**config.mk**
```make
export PLATFORM = asap7
export DESIGN_NAME = uart_tx_sequencer
export DESIGN_NICKNAME = d
export VERILOG_FILES = /design/src/rtl/uart_tx_sequencer_pkg.sv /design/src/rtl/uart_tx_sequencer_sync_fifo.sv /design/src/rtl/uart_tx_sequencer.sv
export SDC_FILE = /design/constraint.sdc
export NUM_CORES = 1
export LEC_CHECK = 0
export BUFFER_PORTS_ARGS = -buffer_cell BUFx2_ASAP7_75t_R
export CAP_MARGIN = 20
export CORE_MARGIN = 1
export CORE_UTILIZATION = 55
export CORNER = TC
export DETAILED_ROUTE_END_ITERATION = 8
export PLACE_DENSITY = 0.84
export SYNTH_ARGS = -nofsm -noshare
export SYNTH_HDL_FRONTEND = slang
export SYNTH_SLANG_ARGS = --single-unit
```
**constraint.sdc**
```tcl
# times in ps, capacitances in fF
create_clock -name clk_i -period 685 [get_ports clk_i]
set_clock_uncertainty 10 [all_clocks]
set_input_delay 34.25 -clock clk_i [delete_from_list [all_inputs] [get_ports clk_i]]
set_output_delay 34.25 -clock clk_i [all_outputs]
set_load 3 [all_outputs]
```
**src/rtl/uart_tx_sequencer_pkg.sv**
```systemverilog
// Shared definitions for the UART transmit sequencer.
// - UART register byte offsets (STAT, CTRL, DATA) relative to the UART base address.
// - Bit index of the transmitter-busy flag inside STAT.
// - 3-bit state encoding of the sequencer FSM.
package uart_tx_sequencer_pkg;

  localparam logic [7:0] UART_STAT = 8'h00;
  localparam logic [7:0] UART_CTRL = 8'h08;
  localparam logic [7:0] UART_DATA = 8'h10;

  localparam int unsigned STAT_BUSY_BIT = 0;

  typedef enum logic [2:0] {
    StIdle   = 3'd0,
    StRdStat = 3'd1,
    StGapRd  = 3'd2,
    StWrData = 3'd3,
    StGapWr  = 3'd4
  } seq_state_e;

endpackage

```
**src/rtl/uart_tx_sequencer_sync_fifo.sv**
```systemverilog
// Synchronous FIFO with an extra pointer bit to tell full from empty.
// Ports:
//   clk_i, rst_n_i : clock, synchronous active-low reset (empties the FIFO)
//   push, din      : write request and data (accepted when not full, or when popping)
//   pop, dout      : read request and head-of-queue data (pop ignored when empty)
//   full, empty    : status flags
module uart_tx_sequencer_sync_fifo #(
  parameter int unsigned WIDTH = 8,
  parameter int unsigned DEPTH = 8
) (
  input  logic             clk_i,
  input  logic             rst_n_i,
  input  logic             push,
  input  logic             pop,
  input  logic [WIDTH-1:0] din,
  output logic [WIDTH-1:0] dout,
  output logic             full,
  output logic             empty
);

  localparam int unsigned AW = $clog2(DEPTH);
  localparam logic [AW:0] PtrOne = (AW + 1)'(1);

  logic [WIDTH-1:0] mem [DEPTH];
  logic [AW:0]      wr_ptr_q;
  logic [AW:0]      rd_ptr_q;
  logic             do_push;
  logic             do_pop;

  assign empty   = (wr_ptr_q == rd_ptr_q);
  assign full    = (wr_ptr_q[AW] != rd_ptr_q[AW]) &&
                   (wr_ptr_q[AW-1:0] == rd_ptr_q[AW-1:0]);
  assign do_pop  = pop && !empty;
  // A pop in the same cycle frees the slot, so a push into a full FIFO is still legal.
  assign do_push = push && (!full || do_pop);
  assign dout    = mem[rd_ptr_q[AW-1:0]];

  always_ff @(posedge clk_i) begin
    if (!rst_n_i) begin
      wr_ptr_q <= '0;
      rd_ptr_q <= '0;
    end else begin
      if (do_push) wr_ptr_q <= wr_ptr_q + PtrOne;
      if (do_pop)  rd_ptr_q <= rd_ptr_q + PtrOne;
    end
  end

  always_ff @(posedge clk_i) begin
    if (do_push) mem[wr_ptr_q[AW-1:0]] <= din;
  end

endmodule

```
**src/rtl/uart_tx_sequencer.sv**
```systemverilog
// Wishbone master sharing the UART transmit path between NUM_REQ byte requesters.
// A round-robin arbiter admits at most one byte per cycle into a FIFO; the FSM polls UART STAT
// and writes UART DATA only while the transmitter is idle, so no byte is silently dropped.
// Optional feature macro: UART_SEQ_CRLF_EN (each 8'h0A is preceded by a write of 8'h0D).
// Ports:
//   clk_i, rst_n_i          : clock, synchronous active-low reset
//   req_valid_i/req_data_i  : per-requester byte streams (requester k on bits [8k+7:8k])
//   req_ready_o             : one-hot grant; byte moves when valid & ready
//   wb_*                    : Wishbone master (registered controls, address, write data)
//   busy_o                  : FIFO non-empty or FSM not idle
//   err_o                   : sticky bus error / ack timeout flag, cleared only by reset
module uart_tx_sequencer
  import uart_tx_sequencer_pkg::*;
#(
  parameter int unsigned NUM_REQ     = 2,
  parameter int unsigned FIFO_DEPTH  = 8,
  parameter logic [63:0] UART_BASE   = 64'h0,
  parameter int unsigned ACK_TIMEOUT = 255,
  parameter int unsigned ADR_WIDTH   = 64,
  parameter int unsigned DAT_WIDTH   = 64
) (
  input  logic                 clk_i,
  input  logic                 rst_n_i,
  input  logic [NUM_REQ-1:0]   req_valid_i,
  input  logic [8*NUM_REQ-1:0] req_data_i,
  output logic [NUM_REQ-1:0]   req_ready_o,
  output logic                 wb_cyc_o,
  output logic                 wb_stb_o,
  output logic                 wb_we_o,
  output logic [ADR_WIDTH-1:0] wb_adr_o,
  output logic [DAT_WIDTH-1:0] wb_dat_o,
  input  logic [DAT_WIDTH-1:0] wb_dat_i,
  input  logic                 wb_ack_i,
  input  logic                 wb_err_i,
  output logic                 busy_o,
  output logic                 err_o
);

  localparam int unsigned PtrW = (NUM_REQ > 1) ? $clog2(NUM_REQ) : 1;
  localparam int unsigned TmoW = $clog2(ACK_TIMEOUT + 1);
  // Counter value on the last cycle a phase may wait; the phase is abandoned at that edge.
  localparam logic [TmoW-1:0] TmoLast = TmoW'(ACK_TIMEOUT - 1);
  localparam logic [ADR_WIDTH-1:0] AdrStat = ADR_WIDTH'(UART_BASE + 64'(UART_STAT));
  localparam logic [ADR_WIDTH-1:0] AdrData = ADR_WIDTH'(UART_BASE + 64'(UART_DATA));

  logic [PtrW-1:0]    rr_ptr_q;
  logic [PtrW-1:0]    grant_idx;
  logic [NUM_REQ-1:0] grant;
  logic [7:0]         push_data;
  logic [7:0]         fifo_head;
  logic [7:0]         wr_byte;
  logic               fifo_push;
  logic               fifo_pop;
  logic               fifo_full;
  logic               fifo_empty;
  seq_state_e         state_q;
  logic               uart_busy_q;
  logic [TmoW-1:0]    tmo_q;
  logic               err_q;
  logic               in_phase;
  logic               bus_fail;
  logic               cr_pending;
  logic               unused_dat;

  assign unused_dat = ^wb_dat_i;

  // Round-robin: first valid requester at or after the pointer, none while full or in reset.
  always_comb begin : arb
    int   idx;
    logic found;
    idx       = 0;
    found     = 1'b0;
    grant     = '0;
    grant_idx = '0;
    push_data = '0;
    for (int i = 0; i < int'(NUM_REQ); i++) begin
      idx = int'(rr_ptr_q) + i;
      if (idx >= int'(NUM_REQ)) idx = idx - int'(NUM_REQ);
      if (!found && req_valid_i[idx] && !fifo_full && rst_n_i) begin
        found      = 1'b1;
        grant[idx] = 1'b1;
        grant_idx  = PtrW'(idx);
        push_data  = req_data_i[8*idx +: 8];
      end
    end
  end

  assign req_ready_o = grant;
  assign fifo_push   = |grant;

  always_ff @(posedge clk_i) begin
    if (!rst_n_i) begin
      rr_ptr_q <= '0;
    end else if (fifo_push) begin
      rr_ptr_q <= (grant_idx == PtrW'(NUM_REQ - 1)) ? '0 : grant_idx + PtrW'(1);
    end
  end

  uart_tx_sequencer_sync_fifo #(
    .WIDTH (8),
    .DEPTH (FIFO_DEPTH)
  ) u_fifo (
    .clk_i   (clk_i),
    .rst_n_i (rst_n_i),
    .push    (fifo_push),
    .pop     (fifo_pop),
    .din     (push_data),
    .dout    (fifo_head),
    .full    (fifo_full),
    .empty   (fifo_empty)
  );

`ifdef UART_SEQ_CRLF_EN
  logic cr_sent_q;

  // An LF at the head whose CR has not yet gone out is written as CR first, without popping.
  assign cr_pending = (fifo_head == 8'h0A) && !cr_sent_q;

  always_ff @(posedge clk_i) begin
    if (!rst_n_i) begin
      cr_sent_q <= 1'b0;
    end else if (fifo_pop) begin
      cr_sent_q <= 1'b0;
    end else if (state_q == StWrData && wb_ack_i && cr_pending) begin
      cr_sent_q <= 1'b1;
    end
  end
`else
  assign cr_pending = 1'b0;
`endif

  assign wr_byte  = cr_pending ? 8'h0D : fifo_head;
  assign in_phase = (state_q == StRdStat) || (state_q == StWrData);
  // An ack on the final cycle still wins over the timeout.
  assign bus_fail = in_phase && (wb_err_i || (tmo_q == TmoLast && !wb_ack_i));
  // Errors discard the head byte (and with it any half-sent CR/LF pair).
  assign fifo_pop = bus_fail || (state_q == StWrData && wb_ack_i && !cr_pending);
  assign busy_o   = !fifo_empty || (state_q != StIdle);
  assign err_o    = err_q;

  always_ff @(posedge clk_i) begin
    if (!rst_n_i) begin
      state_q     <= StIdle;
      wb_cyc_o    <= 1'b0;
      wb_stb_o    <= 1'b0;
      wb_we_o     <= 1'b0;
      wb_adr_o    <= '0;
      wb_dat_o    <= '0;
      uart_busy_q <= 1'b0;
      tmo_q       <= '0;
      err_q       <= 1'b0;
    end else begin
      unique case (state_q)
        StIdle: begin
          if (!fifo_empty) begin
            state_q  <= StRdStat;
            wb_cyc_o <= 1'b1;
            wb_stb_o <= 1'b1;
            wb_we_o  <= 1'b0;
            wb_adr_o <= AdrStat;
            tmo_q    <= '0;
          end
        end
        StRdStat, StWrData: begin
          if (bus_fail || wb_ack_i) begin
            wb_cyc_o <= 1'b0;
            wb_stb_o <= 1'b0;
            wb_we_o  <= 1'b0;
            if (bus_fail) begin
              err_q   <= 1'b1;
              state_q <= StGapWr;
            end else if (state_q == StRdStat) begin
              uart_busy_q <= wb_dat_i[STAT_BUSY_BIT];
              state_q     <= StGapRd;
            end else begin
              state_q <= StGapWr;
            end
          end else begin
            tmo_q <= tmo_q + TmoW'(1);
          end
        end
        // Strobe stays low here for one cycle so the slave can re-arm.
        StGapRd: begin
          wb_cyc_o <= 1'b1;
          wb_stb_o <= 1'b1;
          tmo_q    <= '0;
          if (uart_busy_q) begin
            state_q  <= StRdStat;
            wb_we_o  <= 1'b0;
            wb_adr_o <= AdrStat;
          end else begin
            state_q  <= StWrData;
            wb_we_o  <= 1'b1;
            wb_adr_o <= AdrData;
            wb_dat_o <= DAT_WIDTH'(wr_byte);
          end
        end
        StGapWr: begin
          state_q <= StIdle;
        end
        default: begin
          state_q <= StIdle;
        end
      endcase
    end
  end

endmodule

```
==> metrics.md, run 1 <==
| Metric | Value |
|---|---|
| P per Cell Area | `5980 nW/µm²` |
| Largest net degree at the start of global routing | `61` |
| Unrepaired setup endpoints after global routing | `false` |
| Sequential-to-total area share from yosys stat | `0.346` |
| Register Area | `28.3 µm²` |
| Antenna-violating nets left | `0` |
| CP arrival | `441 ps` |
| CP required | `641 ps` |
| Fill cell count | `748` |
| Maxcap violations | `0` |
| Die Span X | `14.2 µm` |
| Area of the multi-input gates | `37.5 µm²` |
| P_int | `0.342 mW` |
| Vert. Die Dim | `14.2 µm` |
| Final instance area | `80.9 µm²` |
| CP max FO | `20` |
| Hold depth | `3` |
| CP Cell Sequence | `XNOR2x1 > AND4x2 > NOR2x1 > AND2x2 > BUFx2` |
| Fmax | `2060 MHz` |
| Fin crit share | `0.709` |
| Worst Slack Setup Final | `200 ps` |
| Worst path depth | `5` |
| Worst Hold Class | `in -> reg` |
| Gp weighted congestion | `0.558` |
| Pre-CTS WS | `252 ps` |
| Switching part of the total power | `0.292` |
| Core Rows | `44` |
| Final #Nets | `775` |
| Area growth from synthesis to final layout | `-1.02%` |
| Clock network fraction of total power | `0.217` |
| Post-placement cell area | `78.8 µm²` |
| Peak supply drop | `0.00190 V` |
| CTS H-tree lvls | `3` |
| FF+latch count, synth | `97` |
| Setup tns final | `0 ps` |
| Initial core utilization | `0.567` |
| CTS Root Buffer Type | `BUFx4` |
| First-pass GRT wire length | `2.21 mm` |
| Total routed wirelength | `1.41 mm` |
| Clock latency on the worst-skew pair | `66 ps` |
| Crit path buffers/inverters | `1` |
| DR pass1 iterations | `4` |
| Worst path max stage delay | `148 ps` |
| Residual DRC | `0` |
| Clk buf depth | `2` |
| Final global-route overflow total | `0` |
| Worst r2r path cells | `5` |
| Leakage | `64.4 nW` |
| Average cell area after synthesis | `0.119 µm²` |
| Part of the power in registers | `0.496` |
| CP Class | `reg -> out` |
| Min Tclk post-route | `485 ps` |
| Startpoint types | `register` |
| P_sw | `0.141 mW` |
| Ports | `221` |
| CTS tree | `done` |
| Core area | `144 µm²` |
| CTS clk-pin slew, worst paths | `26 ps` |
| Cell Area, Synth | `81.8 µm²` |
| Post-cts resize count | `0` |
| Antenna cells | `0` |
| Number of buffers created by CTS | `9` |
| Via/cell ratio | `6.71` |
| Status | `finished clean` |
| Die area | `201 µm²` |
| Worst setup EP type | `primary output` |
| Yosys warns | `1` |
| Syn Inst Count | `689` |
| Worst Max-Slew Pin Slew | `221 ps` |
| Total power | `0.484 mW` |
| Global-route usage over all layers | `0.0849` |
| Hold slack | `6.42 ps` |
| Hold Fails Final Rpt | `0` |
| Number of global-route vias before repair | `4,931` |
| Combinational Power Share | `0.287` |
| Yosys cell types | `34` |
| Slowest CP cell | `DFFHQNx1` |
| Slew Viols, Final | `0` |
| DP Wirelength | `1.02 mm` |
| Wire length per cell | `1.80 µm` |
| Initial detailed-routing violation count | `163` |
| Total number of vias | `5,246` |
| # port buffers | `38` |
| Share of cells above drive strength 1 | `0.301` |
| Sink Count | `97` |
| Max_slew headroom | `0.310` |
| CP top delay family | `flip-flops` |
| Final setup fails | `0` |
==> synthesized netlist by cell type <==
master | instances | area share
NAND3x1 | 2 | 0.0039
AND3x1 | 9 | 0.0096
OR5x1 | 5 | 0.0071
XOR2x2 | 5 | 0.0098
OAI21x1 | 15 | 0.021
BUFx2 | 143 | 0.13
XNOR2x2 | 2 | 0.0039
NOR3x1 | 1 | 0.0020
AND5x1 | 3 | 0.0043
OR2x2 | 8 | 0.0086
OR3x1 | 25 | 0.027
DFFHQNx1 | 97 | 0.35
AND4x1 | 3 | 0.0037
XNOR2x1 | 3 | 0.0064
NAND2x1 | 96 | 0.10
OA21x2 | 75 | 0.094
AOI221x1 | 1 | 0.0025
OR4x1 | 7 | 0.0087
TIELOx1 | 1 | 0.00053
OA222x2 | 1 | 0.0021
NOR2x1 | 14 | 0.015
NOR3x2 | 1 | 0.0036
AO32x1 | 9 | 0.013
AO21x1 | 15 | 0.016
AOI21x1 | 7 | 0.010
AOI211x1 | 1 | 0.0021
BUFx4f | 2 | 0.0029
AND4x2 | 1 | 0.0014
OA211x2 | 38 | 0.054
BUFx6f | 12 | 0.021
AO31x2 | 3 | 0.0086
BUFx3 | 14 | 0.015
AND2x2 | 16 | 0.017
INVx1 | 54 | 0.029
==> final timing paths <==
kind	from	endpoint	slack, ps
worst min register to register	err_o	err_o	44
worst max register to register	u_fifo.rd_ptr_q[2]	u_fifo.wr_ptr_q[3]	248
worst min-delay path	wb_dat_i[0]	uart_busy_q	6
worst max-delay path	u_fifo.rd_ptr_q[2]	req_ready_o[0]	200
==> final cells by class <==
cell class	count	share of cell area
multi-input combinational	366	0.463
sequential	97	0.350
tie	119	0.0643
timing repair buffer	42	0.0382
tap	88	0.0317
inverter	54	0.0292
clock buffer	16	0.0243
==> state kept, by name (all words and copies together), names as in the netlist <==
signal and flops:
wb_we_o 1, rr_ptr_q 1, wb_adr_o 1, err_o 1, uart_busy_q 1, state_q 3
u_fifo.rd_ptr_q 4, wb_dat_o 8, wb_stb_o 1, u_fifo.mem 64, u_fifo.wr_ptr_q 4, tmo_q 8
==> cells by family after synthesis <==
logic type	after synthesis	share of synthesized area
and+or+nand+nor	191	0.214
other	1	0.000535
buffers and inverters	225	0.196
AOI/OAI and AO/OA	165	0.223
xor gates and xnor gates	10	0.0201
DFF	97	0.346
==> what timing repair did <==
item                      4_1_cts  5_1_grt
hold endpoints to repair        2        0
setup buffers                   0        0
hold buffers                    2        0
==> power by group through the flow <==
| stage | clock network, mW | logic [mW] | registers [mW] |
|---|---|---|---|
| 2_1_floorplan | 0 | 0.143 | 0.244 |
| 3_3_place_gp | 0 | 0.135 | 0.246 |
| 3_5_place_dp | 0 | 0.137 | 0.247 |
| 4_1_cts | 0.106 | 0.138 | 0.240 |
| 5_1_grt | 0.111 | 0.145 | 0.242 |
| 6_report | 0.105 | 0.139 | 0.240 |
==> per-layer routing <==
layer / routed length [µm] / GRT usage / up-vias
M7: 0 / 0 / -
M6: 0 / 0 / 0
M5: 105 / 0.0414 / 0
M4: 141 / 0.0271 / 119
M3: 685 / 0.174 / 353
M2: 477 / 0.172 / 2741
M1: - / - / 2033
==> through the flow <==
step	instances	util
finish	782	0.561
global route	782	0.561
CTS	782	0.561
detailed placement	764	0.546
global placement	764	0.546
floorplan	807	-
==> placed cells by master (no fill, tap or decap), types with 3 or more instances in the layout <==
cell,instances
AND4x1,3
OR4x1,7
OA211x2,38
AND2x2,16
BUFx2,42
OAI21x1,15
TIELOx1,119
OR2x2,8
AO32x1,9
AND3x1,9
DFFHQNx1,96
AOI21x1,7
NAND2x1,96
OR3x1,25
NOR2x1,14
OA21x2,75
OR5x1,5
XOR2x2,5
INVx1,54
AND5x1,3
AO31x2,3
BUFx4f,4
BUFx4,9
XNOR2x1,3
AO21x1,15
==> worst min-delay path, stage by stage <==
cell and delay (ps):
BUFx2 15, BUFx2 18, OA211x2 30
Power figures use the tool's default switching activity.
==> run 2: changes to the inputs <==
--- a/config.mk
+++ b/config.mk
@@ -8,10 +8,10 @@
 export BUFFER_PORTS_ARGS = -buffer_cell BUFx2_ASAP7_75t_R
 export CAP_MARGIN = 20
 export CORE_MARGIN = 1
-export CORE_UTILIZATION = 55
+export CORE_UTILIZATION = 47
 export CORNER = TC
 export DETAILED_ROUTE_END_ITERATION = 8
-export PLACE_DENSITY = 0.84
+export PLACE_DENSITY = 0.77
 export SYNTH_ARGS = -nofsm -noshare
 export SYNTH_HDL_FRONTEND = slang
 export SYNTH_SLANG_ARGS = --single-unit
==> constraint.sdc (replaced) <==
# times in ps, capacitances in fF
create_clock -name clk_i -period 445 [get_ports clk_i]
set_clock_uncertainty 10 [all_clocks]
set_input_delay 22.25 -clock clk_i [delete_from_list [all_inputs] [get_ports clk_i]]
set_output_delay 22.25 -clock clk_i [all_outputs]
set_load 3 [all_outputs]
==> metrics.md, run 2 (synthesis gave the netlist of run 1 again) <==
| Metric | Value |
|---|---|
| Status | `finished clean` |
| Total number of vias | `5,168 (-1.5%)` |
| Register Area | `28.3 µm² (unchanged)` |
| Wire length per cell | `1.73 µm (-3.9%)` |
| Max_slew headroom | `0.517 (+0.207)` |
| M2 WL | `521 µm (+9.2%)` |
| Core Rows | `48 (+9.1%)` |
| Antenna cells | `0 (unchanged)` |
| Largest register FFs | `64 (unchanged)` |
| Ports | `221 (unchanged)` |
| Worst Hold Class | `in -> reg` |
| CTS clk-pin slew, worst paths | `28 ps (+2 ps)` |
| DR WL M4 | `122 µm (-13%)` |
| Wire length on M3 | `642 µm (-6.3%)` |
| Placed cells | `776 (+1.6%)` |
| Total power | `0.773 mW (+60%)` |
| DR pass1 iterations | `4 (unchanged)` |
| Initial core utilization | `0.481 (-0.0857)` |
| Final global-route overflow total | `0 (unchanged)` |
| First-pass GRT wire length | `2.17 mm (-2.1%)` |
| Clk buf depth | `2 (unchanged)` |
| Post-placement cell area | `79.5 µm² (+0.81%)` |
| Number of buffers created by CTS | `9 (unchanged)` |
| Share of cells above drive strength 1 | `0.310 (+0.00895)` |
| P per Cell Area | `9380 nW/µm² (+57%)` |
| CP arrival | `362 ps (-80 ps)` |
| Startpoint types | `register` |
| Worst Slack Setup Final | `51.1 ps (-148 ps)` |
| Total routed wirelength | `1.38 mm (-1.8%)` |
| Antenna-violating nets left | `0 (unchanged)` |
| Fill cell count | `929 (+24%)` |
| CTS tree | `done` |
| Die area | `231 µm² (+15%)` |
| Most frequent cells in the layout | `TIELOx1, NAND2x1, DFFHQNx1` |
| Core area | `170 µm² (+18%)` |
| Final setup fails | `0 (unchanged)` |
| Peak supply drop | `0.00240 V (+26%)` |
| CP max FO | `13 (-35%)` |
| Worst Max-Slew Pin Slew | `155 ps (-66.2 ps)` |
| CP Class | `reg -> out` |
| Clock latency on the worst-skew pair | `67 ps (+2 ps)` |
| Core Util, Final | `0.485 (-0.0762)` |
| Commonest non-fill, non-tap cell in the layout | `TIELOx1` |
| Layout Cells excl Fill | `799 (+2.2%)` |
| Fin crit share | `0.885` |
| Maxcap violations | `0 (unchanged)` |
| CTS H-tree lvls | `3 (unchanged)` |
| Area growth from synthesis to final layout | `0.767%` |
| Slew Viols, Final | `0 (unchanged)` |
| Min Tclk post-route | `394 ps` |
| Initial detailed-routing violation count | `118 (-28%)` |
| Vert. Die Dim | `15.2 µm (+7.0%)` |
| Worst setup EP type | `primary output` |
| Largest net degree at the start of global routing | `61 (unchanged)` |
| CP required | `413 ps (-228 ps)` |
| Unrepaired setup endpoints after global routing | `false` |
| Gp weighted congestion | `0.565 (+1.3%)` |
| Via/cell ratio | `6.47 (-3.6%)` |
| Number of global-route vias before repair | `4,817 (-2.3%)` |
| Post-cts resize count | `0 (unchanged)` |
| Sink Count | `97 (unchanged)` |
| Final #Nets | `784 (+1.2%)` |
| Pre-CTS WS | `87.4 ps (-165 ps)` |
| # port buffers | `38 (unchanged)` |
| Area of the multi-input gates | `37.5 µm² (unchanged)` |
| Hold Fails Final Rpt | `0 (unchanged)` |
| Hold slack | `5.74 ps (-0.680 ps)` |
| Setup tns final | `0 ps (unchanged)` |
| Residual DRC | `0 (unchanged)` |
| CTS Root Buffer Type | `BUFx4` |
| Global-route usage over all layers | `0.0718 (-0.0131)` |
| Fmax | `2540 MHz` |
| Leakage | `66.5 nW (+3.2%)` |
| Final instance area | `82.4 µm² (+1.8%)` |
| Die Span X | `15.2 µm (+7.0%)` |
| DP Wirelength | `984 µm (-3.8%)` |
==> run 2: final timing paths <==
kind | from | to | slack (ps) | cells past startpoint
min reg2reg | err_o | err_o | 43 | 1
min | req_data_i[15] | u_fifo.mem[1][7] | 6 | 3
max reg2reg | u_fifo.wr_ptr_q[1] | u_fifo.mem[3][0] | 90 | 4
max | u_fifo.wr_ptr_q[1] | req_ready_o[0] | 51 | 5
==> run 2: report_power, final <==
part           total [mW]  internal, mW  switching, mW
clock               0.191         0.104         0.0870
combinational       0.214         0.115         0.0990
sequential          0.369         0.333         0.0353
total               0.773         0.552          0.221
==> run 2: final cells by class <==
cell class | count | share of cell area
inverter | 54 | 0.0287
clock inverter | 1 | 0.000885
tie | 119 | 0.0632
clock buffer | 15 | 0.0285
multi-input combinational | 366 | 0.455
timing repair buffer | 51 | 0.0469
sequential | 97 | 0.343
tap | 96 | 0.0340
==> run 2: routing by layer <==
layer  track usage  vias up  part of all wire
M2           0.155     2707              0.38
M6               0        0                 0
M5          0.0300        0             0.069
M1               -     2052                 -
M3           0.136      288              0.46
M4          0.0314      121             0.088
M7               0        -                 0
==> run 2: timing repair <==
item                                   4_1_cts  5_1_grt
hold buffers                                 7        0
endpoints found under the hold margin       16        0
setup buffers                                0        0
==> run 2: worst max-delay path: stages, from the launching register on <==
cell and delay [ps]:
DFFHQNx1 91, XNOR2x1 36, AND4x2 63, NOR2x1 42
AND2x2 37, BUFx2 24
==> run 3: changes to the inputs <==
--- a/config.mk
+++ b/config.mk
@@ -11,7 +11,9 @@
 export CORE_UTILIZATION = 47
 export CORNER = TC
 export DETAILED_ROUTE_END_ITERATION = 8
+export GPL_TIMING_DRIVEN = 0
 export PLACE_DENSITY = 0.77
+export RECOVER_POWER = 25
 export SYNTH_ARGS = -nofsm -noshare
 export SYNTH_HDL_FRONTEND = slang
 export SYNTH_SLANG_ARGS = --single-unit
==> metrics.md, run 3 (synthesis gave the netlist of run 1 again) <==
| Metric | Value |
|---|---|
| Share of cells above drive strength 1 | `0.439 (+0.129)` |
| CP top delay family | `simple AND/OR/NAND/NOR gates` |
| CP max FO | `10 (-3)` |
| Max_slew headroom | `0.721 (+0.204)` |
| P per Cell Area | `8230 nW/µm² (-12%)` |
| Final global-route overflow total | `0 (unchanged)` |
| Hold Fails Final Rpt | `0 (unchanged)` |
| Number of global-route vias before repair | `5,130 (+6.5%)` |
| P_sw | `0.238 mW (+7.5%)` |
| Area growth from synthesis to final layout | `16.7%` |
| Slew Viols, Final | `0 (unchanged)` |
| Hold depth | `4 (+1)` |
| Global-route usage over all layers | `0.0803 (+0.00858)` |
| Hold endpoint | `u_fifo.mem[0][1]` |
| Unrepaired setup endpoints after global routing | `false` |
| CP Class | `reg -> out` |
| Final setup fails | `0 (unchanged)` |
| Worst setup EP type | `primary output` |
| Part of the power in registers | `0.468 (-0.009)` |
| CTS H-tree lvls | `3 (unchanged)` |
| Peak supply drop | `0.00320 V (+33%)` |
| Ports | `221 (unchanged)` |
| Total number of vias | `5,666 (+9.6%)` |
| Worst Hold Class | `in -> reg` |
| Switching part of the total power | `0.303 (+0.0166)` |
| Slowest CP cell | `DFFHQNx1` |
| Gp weighted congestion | `0.568 (+0.58%)` |
| CP Cell Sequence | `XNOR2x1 > AND4x1 > BUFx2 > NOR2x1 > AND2x2 > BUFx2` |
| Combinational Power Share | `0.313 (+0.037)` |
| Clock latency on the worst-skew pair | `67 ps (about the same)` |
| Die area | `231 µm² (unchanged)` |
| RR Endpoint | `u_fifo.mem[5][7]` |
| Commonest non-fill, non-tap cell in the layout | `BUFx2` |
| Worst R2R Start | `u_fifo.wr_ptr_q[0]` |
| P_int | `0.547 mW (-0.79%)` |
| CTS tree | `done` |
| CP required | `413 ps (about the same)` |
| DP Wirelength | `1.17 mm (+19%)` |
| Setup tns final | `0 ps (unchanged)` |
| Clk buf depth | `2 (unchanged)` |
| # port buffers | `37 (-2.6%)` |
| Number of buffers created by CTS | `9 (unchanged)` |
| Core area | `170 µm² (unchanged)` |
| Total power | `0.785 mW (+1.6%)` |
| Maxcap violations | `0 (unchanged)` |
| Final #Nets | `949 (+21%)` |
| Vert. Die Dim | `15.2 µm (unchanged)` |
| Worst Max-Slew Pin Slew | `89.3 ps (-65.4 ps)` |
| Residual DRC | `0 (unchanged)` |
| Sink Count | `97 (unchanged)` |
| CTS clk-pin slew, worst paths | `31 ps (+3 ps)` |
| Most frequent cells in the layout | `BUFx2, TIELOx1, DFFHQNx1` |
| DR pass1 iterations | `3 (-1)` |
| R2r setup slk | `104 ps (+14 ps)` |
| Fin crit share | `0.875 (-0.0105)` |
| Worst path max stage delay | `79 ps (-12 ps)` |
| Startpoint types | `register` |
| Total routed wirelength | `1.53 mm (+10%)` |
| Largest net degree at the start of global routing | `18 (-70%)` |
| Core Rows | `48 (unchanged)` |
| Wire length per cell | `1.59 µm (-8.4%)` |
| Status | `finished clean` |
| Via/cell ratio | `5.88 (-9.1%)` |
| Hold_sp | `req_data_i[9]` |
| CTS Root Buffer Type | `BUFx4` |
| Leakage | `89.9 nW (+35%)` |
| Initial core utilization | `0.481 (unchanged)` |
| CP startpoint | `u_fifo.wr_ptr_q[0]` |
| Worst r2r path cells | `7 (+3)` |
| Antenna cells | `0 (unchanged)` |
| CP dominant cell by count | `BUFx2` |
| Antenna-violating nets left | `0 (unchanged)` |
| Min Tclk post-route | `389 ps (-4.66 ps)` |
| Crit path buffers/inverters | `2 (+1)` |
| Fmax | `2570 MHz (+1.2%)` |
| Die Span X | `15.2 µm (unchanged)` |
| Clock network fraction of total power | `0.219 (-0.028)` |
| First-pass GRT wire length | `2.38 mm (+9.8%)` |
| Initial detailed-routing violation count | `112 (-5.1%)` |
| Largest register FFs | `64 (unchanged)` |
| CP arrival | `357 ps (-5 ps)` |
## run 3: cell count changes in the layout (fill, tap and decap cells not counted)
cell          change
BUFx3             +7
BUFx2           +147
BUFx24            -1
DFFHQNx1          +1
DFFHQNx2          -1
BUFx6f           +10
AND4x1            +1
BUFx4f            -1
AND4x2            -1
CKINVDCx5p33      +2
INVx6             +2
INVx3             -1
## run 3: cell type report
class,instances,area (µm²)
timing repair buffer,45,3.28
tie,119,5.21
clock inverter,4,0.875
tap,96,2.80
inverter,54,2.36
clock buffer,12,1.63
buffer,171,13.5
multi-input combinational,366,37.4
fill,955,74.6
sequential,97,28.3
## run 3: metrics by stage
stage / cells / cell area [µm²] / setup slack, ps / hold WS (ps) / utilization
after floorplan: 807 / 86.9 / 150 / 23.7 / -
after global placement: 940 / 92.4 / 128 / 43.5 / 0.544
after detailed placement: 940 / 92.4 / 128 / 44.1 / 0.544
after CTS: 964 / 95.5 / 74.6 / 2.01 / 0.562
after global routing: 964 / 95.4 / 38.6 / 0.189 / 0.561
final: 964 / 95.4 / 55.8 / 4.47 / 0.561
## run 3: layer usage
| metal | vias to the layer above | routed length [µm] | global-route usage |
|---|---|---|---|
| M5 | 0 | 98 | 0.0345 |
| M7 | - | 0 | 0 |
| M2 | 2859 | 593 | 0.174 |
| M6 | 0 | 0 | 0 |
| M4 | 113 | 122 | 0.0266 |
| M1 | 2380 | - | - |
| M3 | 314 | 713 | 0.158 |
## run 3: timing repair
action,4_1_cts,5_1_grt
hold endpoints to repair,8,0
setup buffers,0,0
resized for setup,0,0
hold buffers,8,0
endpoints found under the setup margin,0,0
## run 3: worst max-delay path by stage
stage,to,cells past startpoint
after detailed placement,u_fifo.mem[2][6],8
after floorplan,u_fifo.mem[4][5],8
after global routing,req_ready_o[0],6
after CTS,req_ready_o[0],6
final,req_ready_o[0],6
after global placement,u_fifo.mem[2][7],8
## run 3: tightest hold or removal path: stages
cell and delay [ps]:
BUFx2 15, AO32x1 20, BUFx6f 19, OA21x2 23
## run 3: power groups by stage
| stage | Sequential (mW) | Clock, mW | Combinational, mW |
|---|---|---|---|
| 6_report | 0.367 | 0.172 | 0.246 |
| 5_1_grt | 0.370 | 0.181 | 0.258 |
| 4_1_cts | 0.368 | 0.174 | 0.245 |
| 3_5_place_dp | 0.379 | 0 | 0.243 |
| 3_3_place_gp | 0.378 | 0 | 0.242 |
| 2_1_floorplan | 0.376 | 0 | 0.220 |
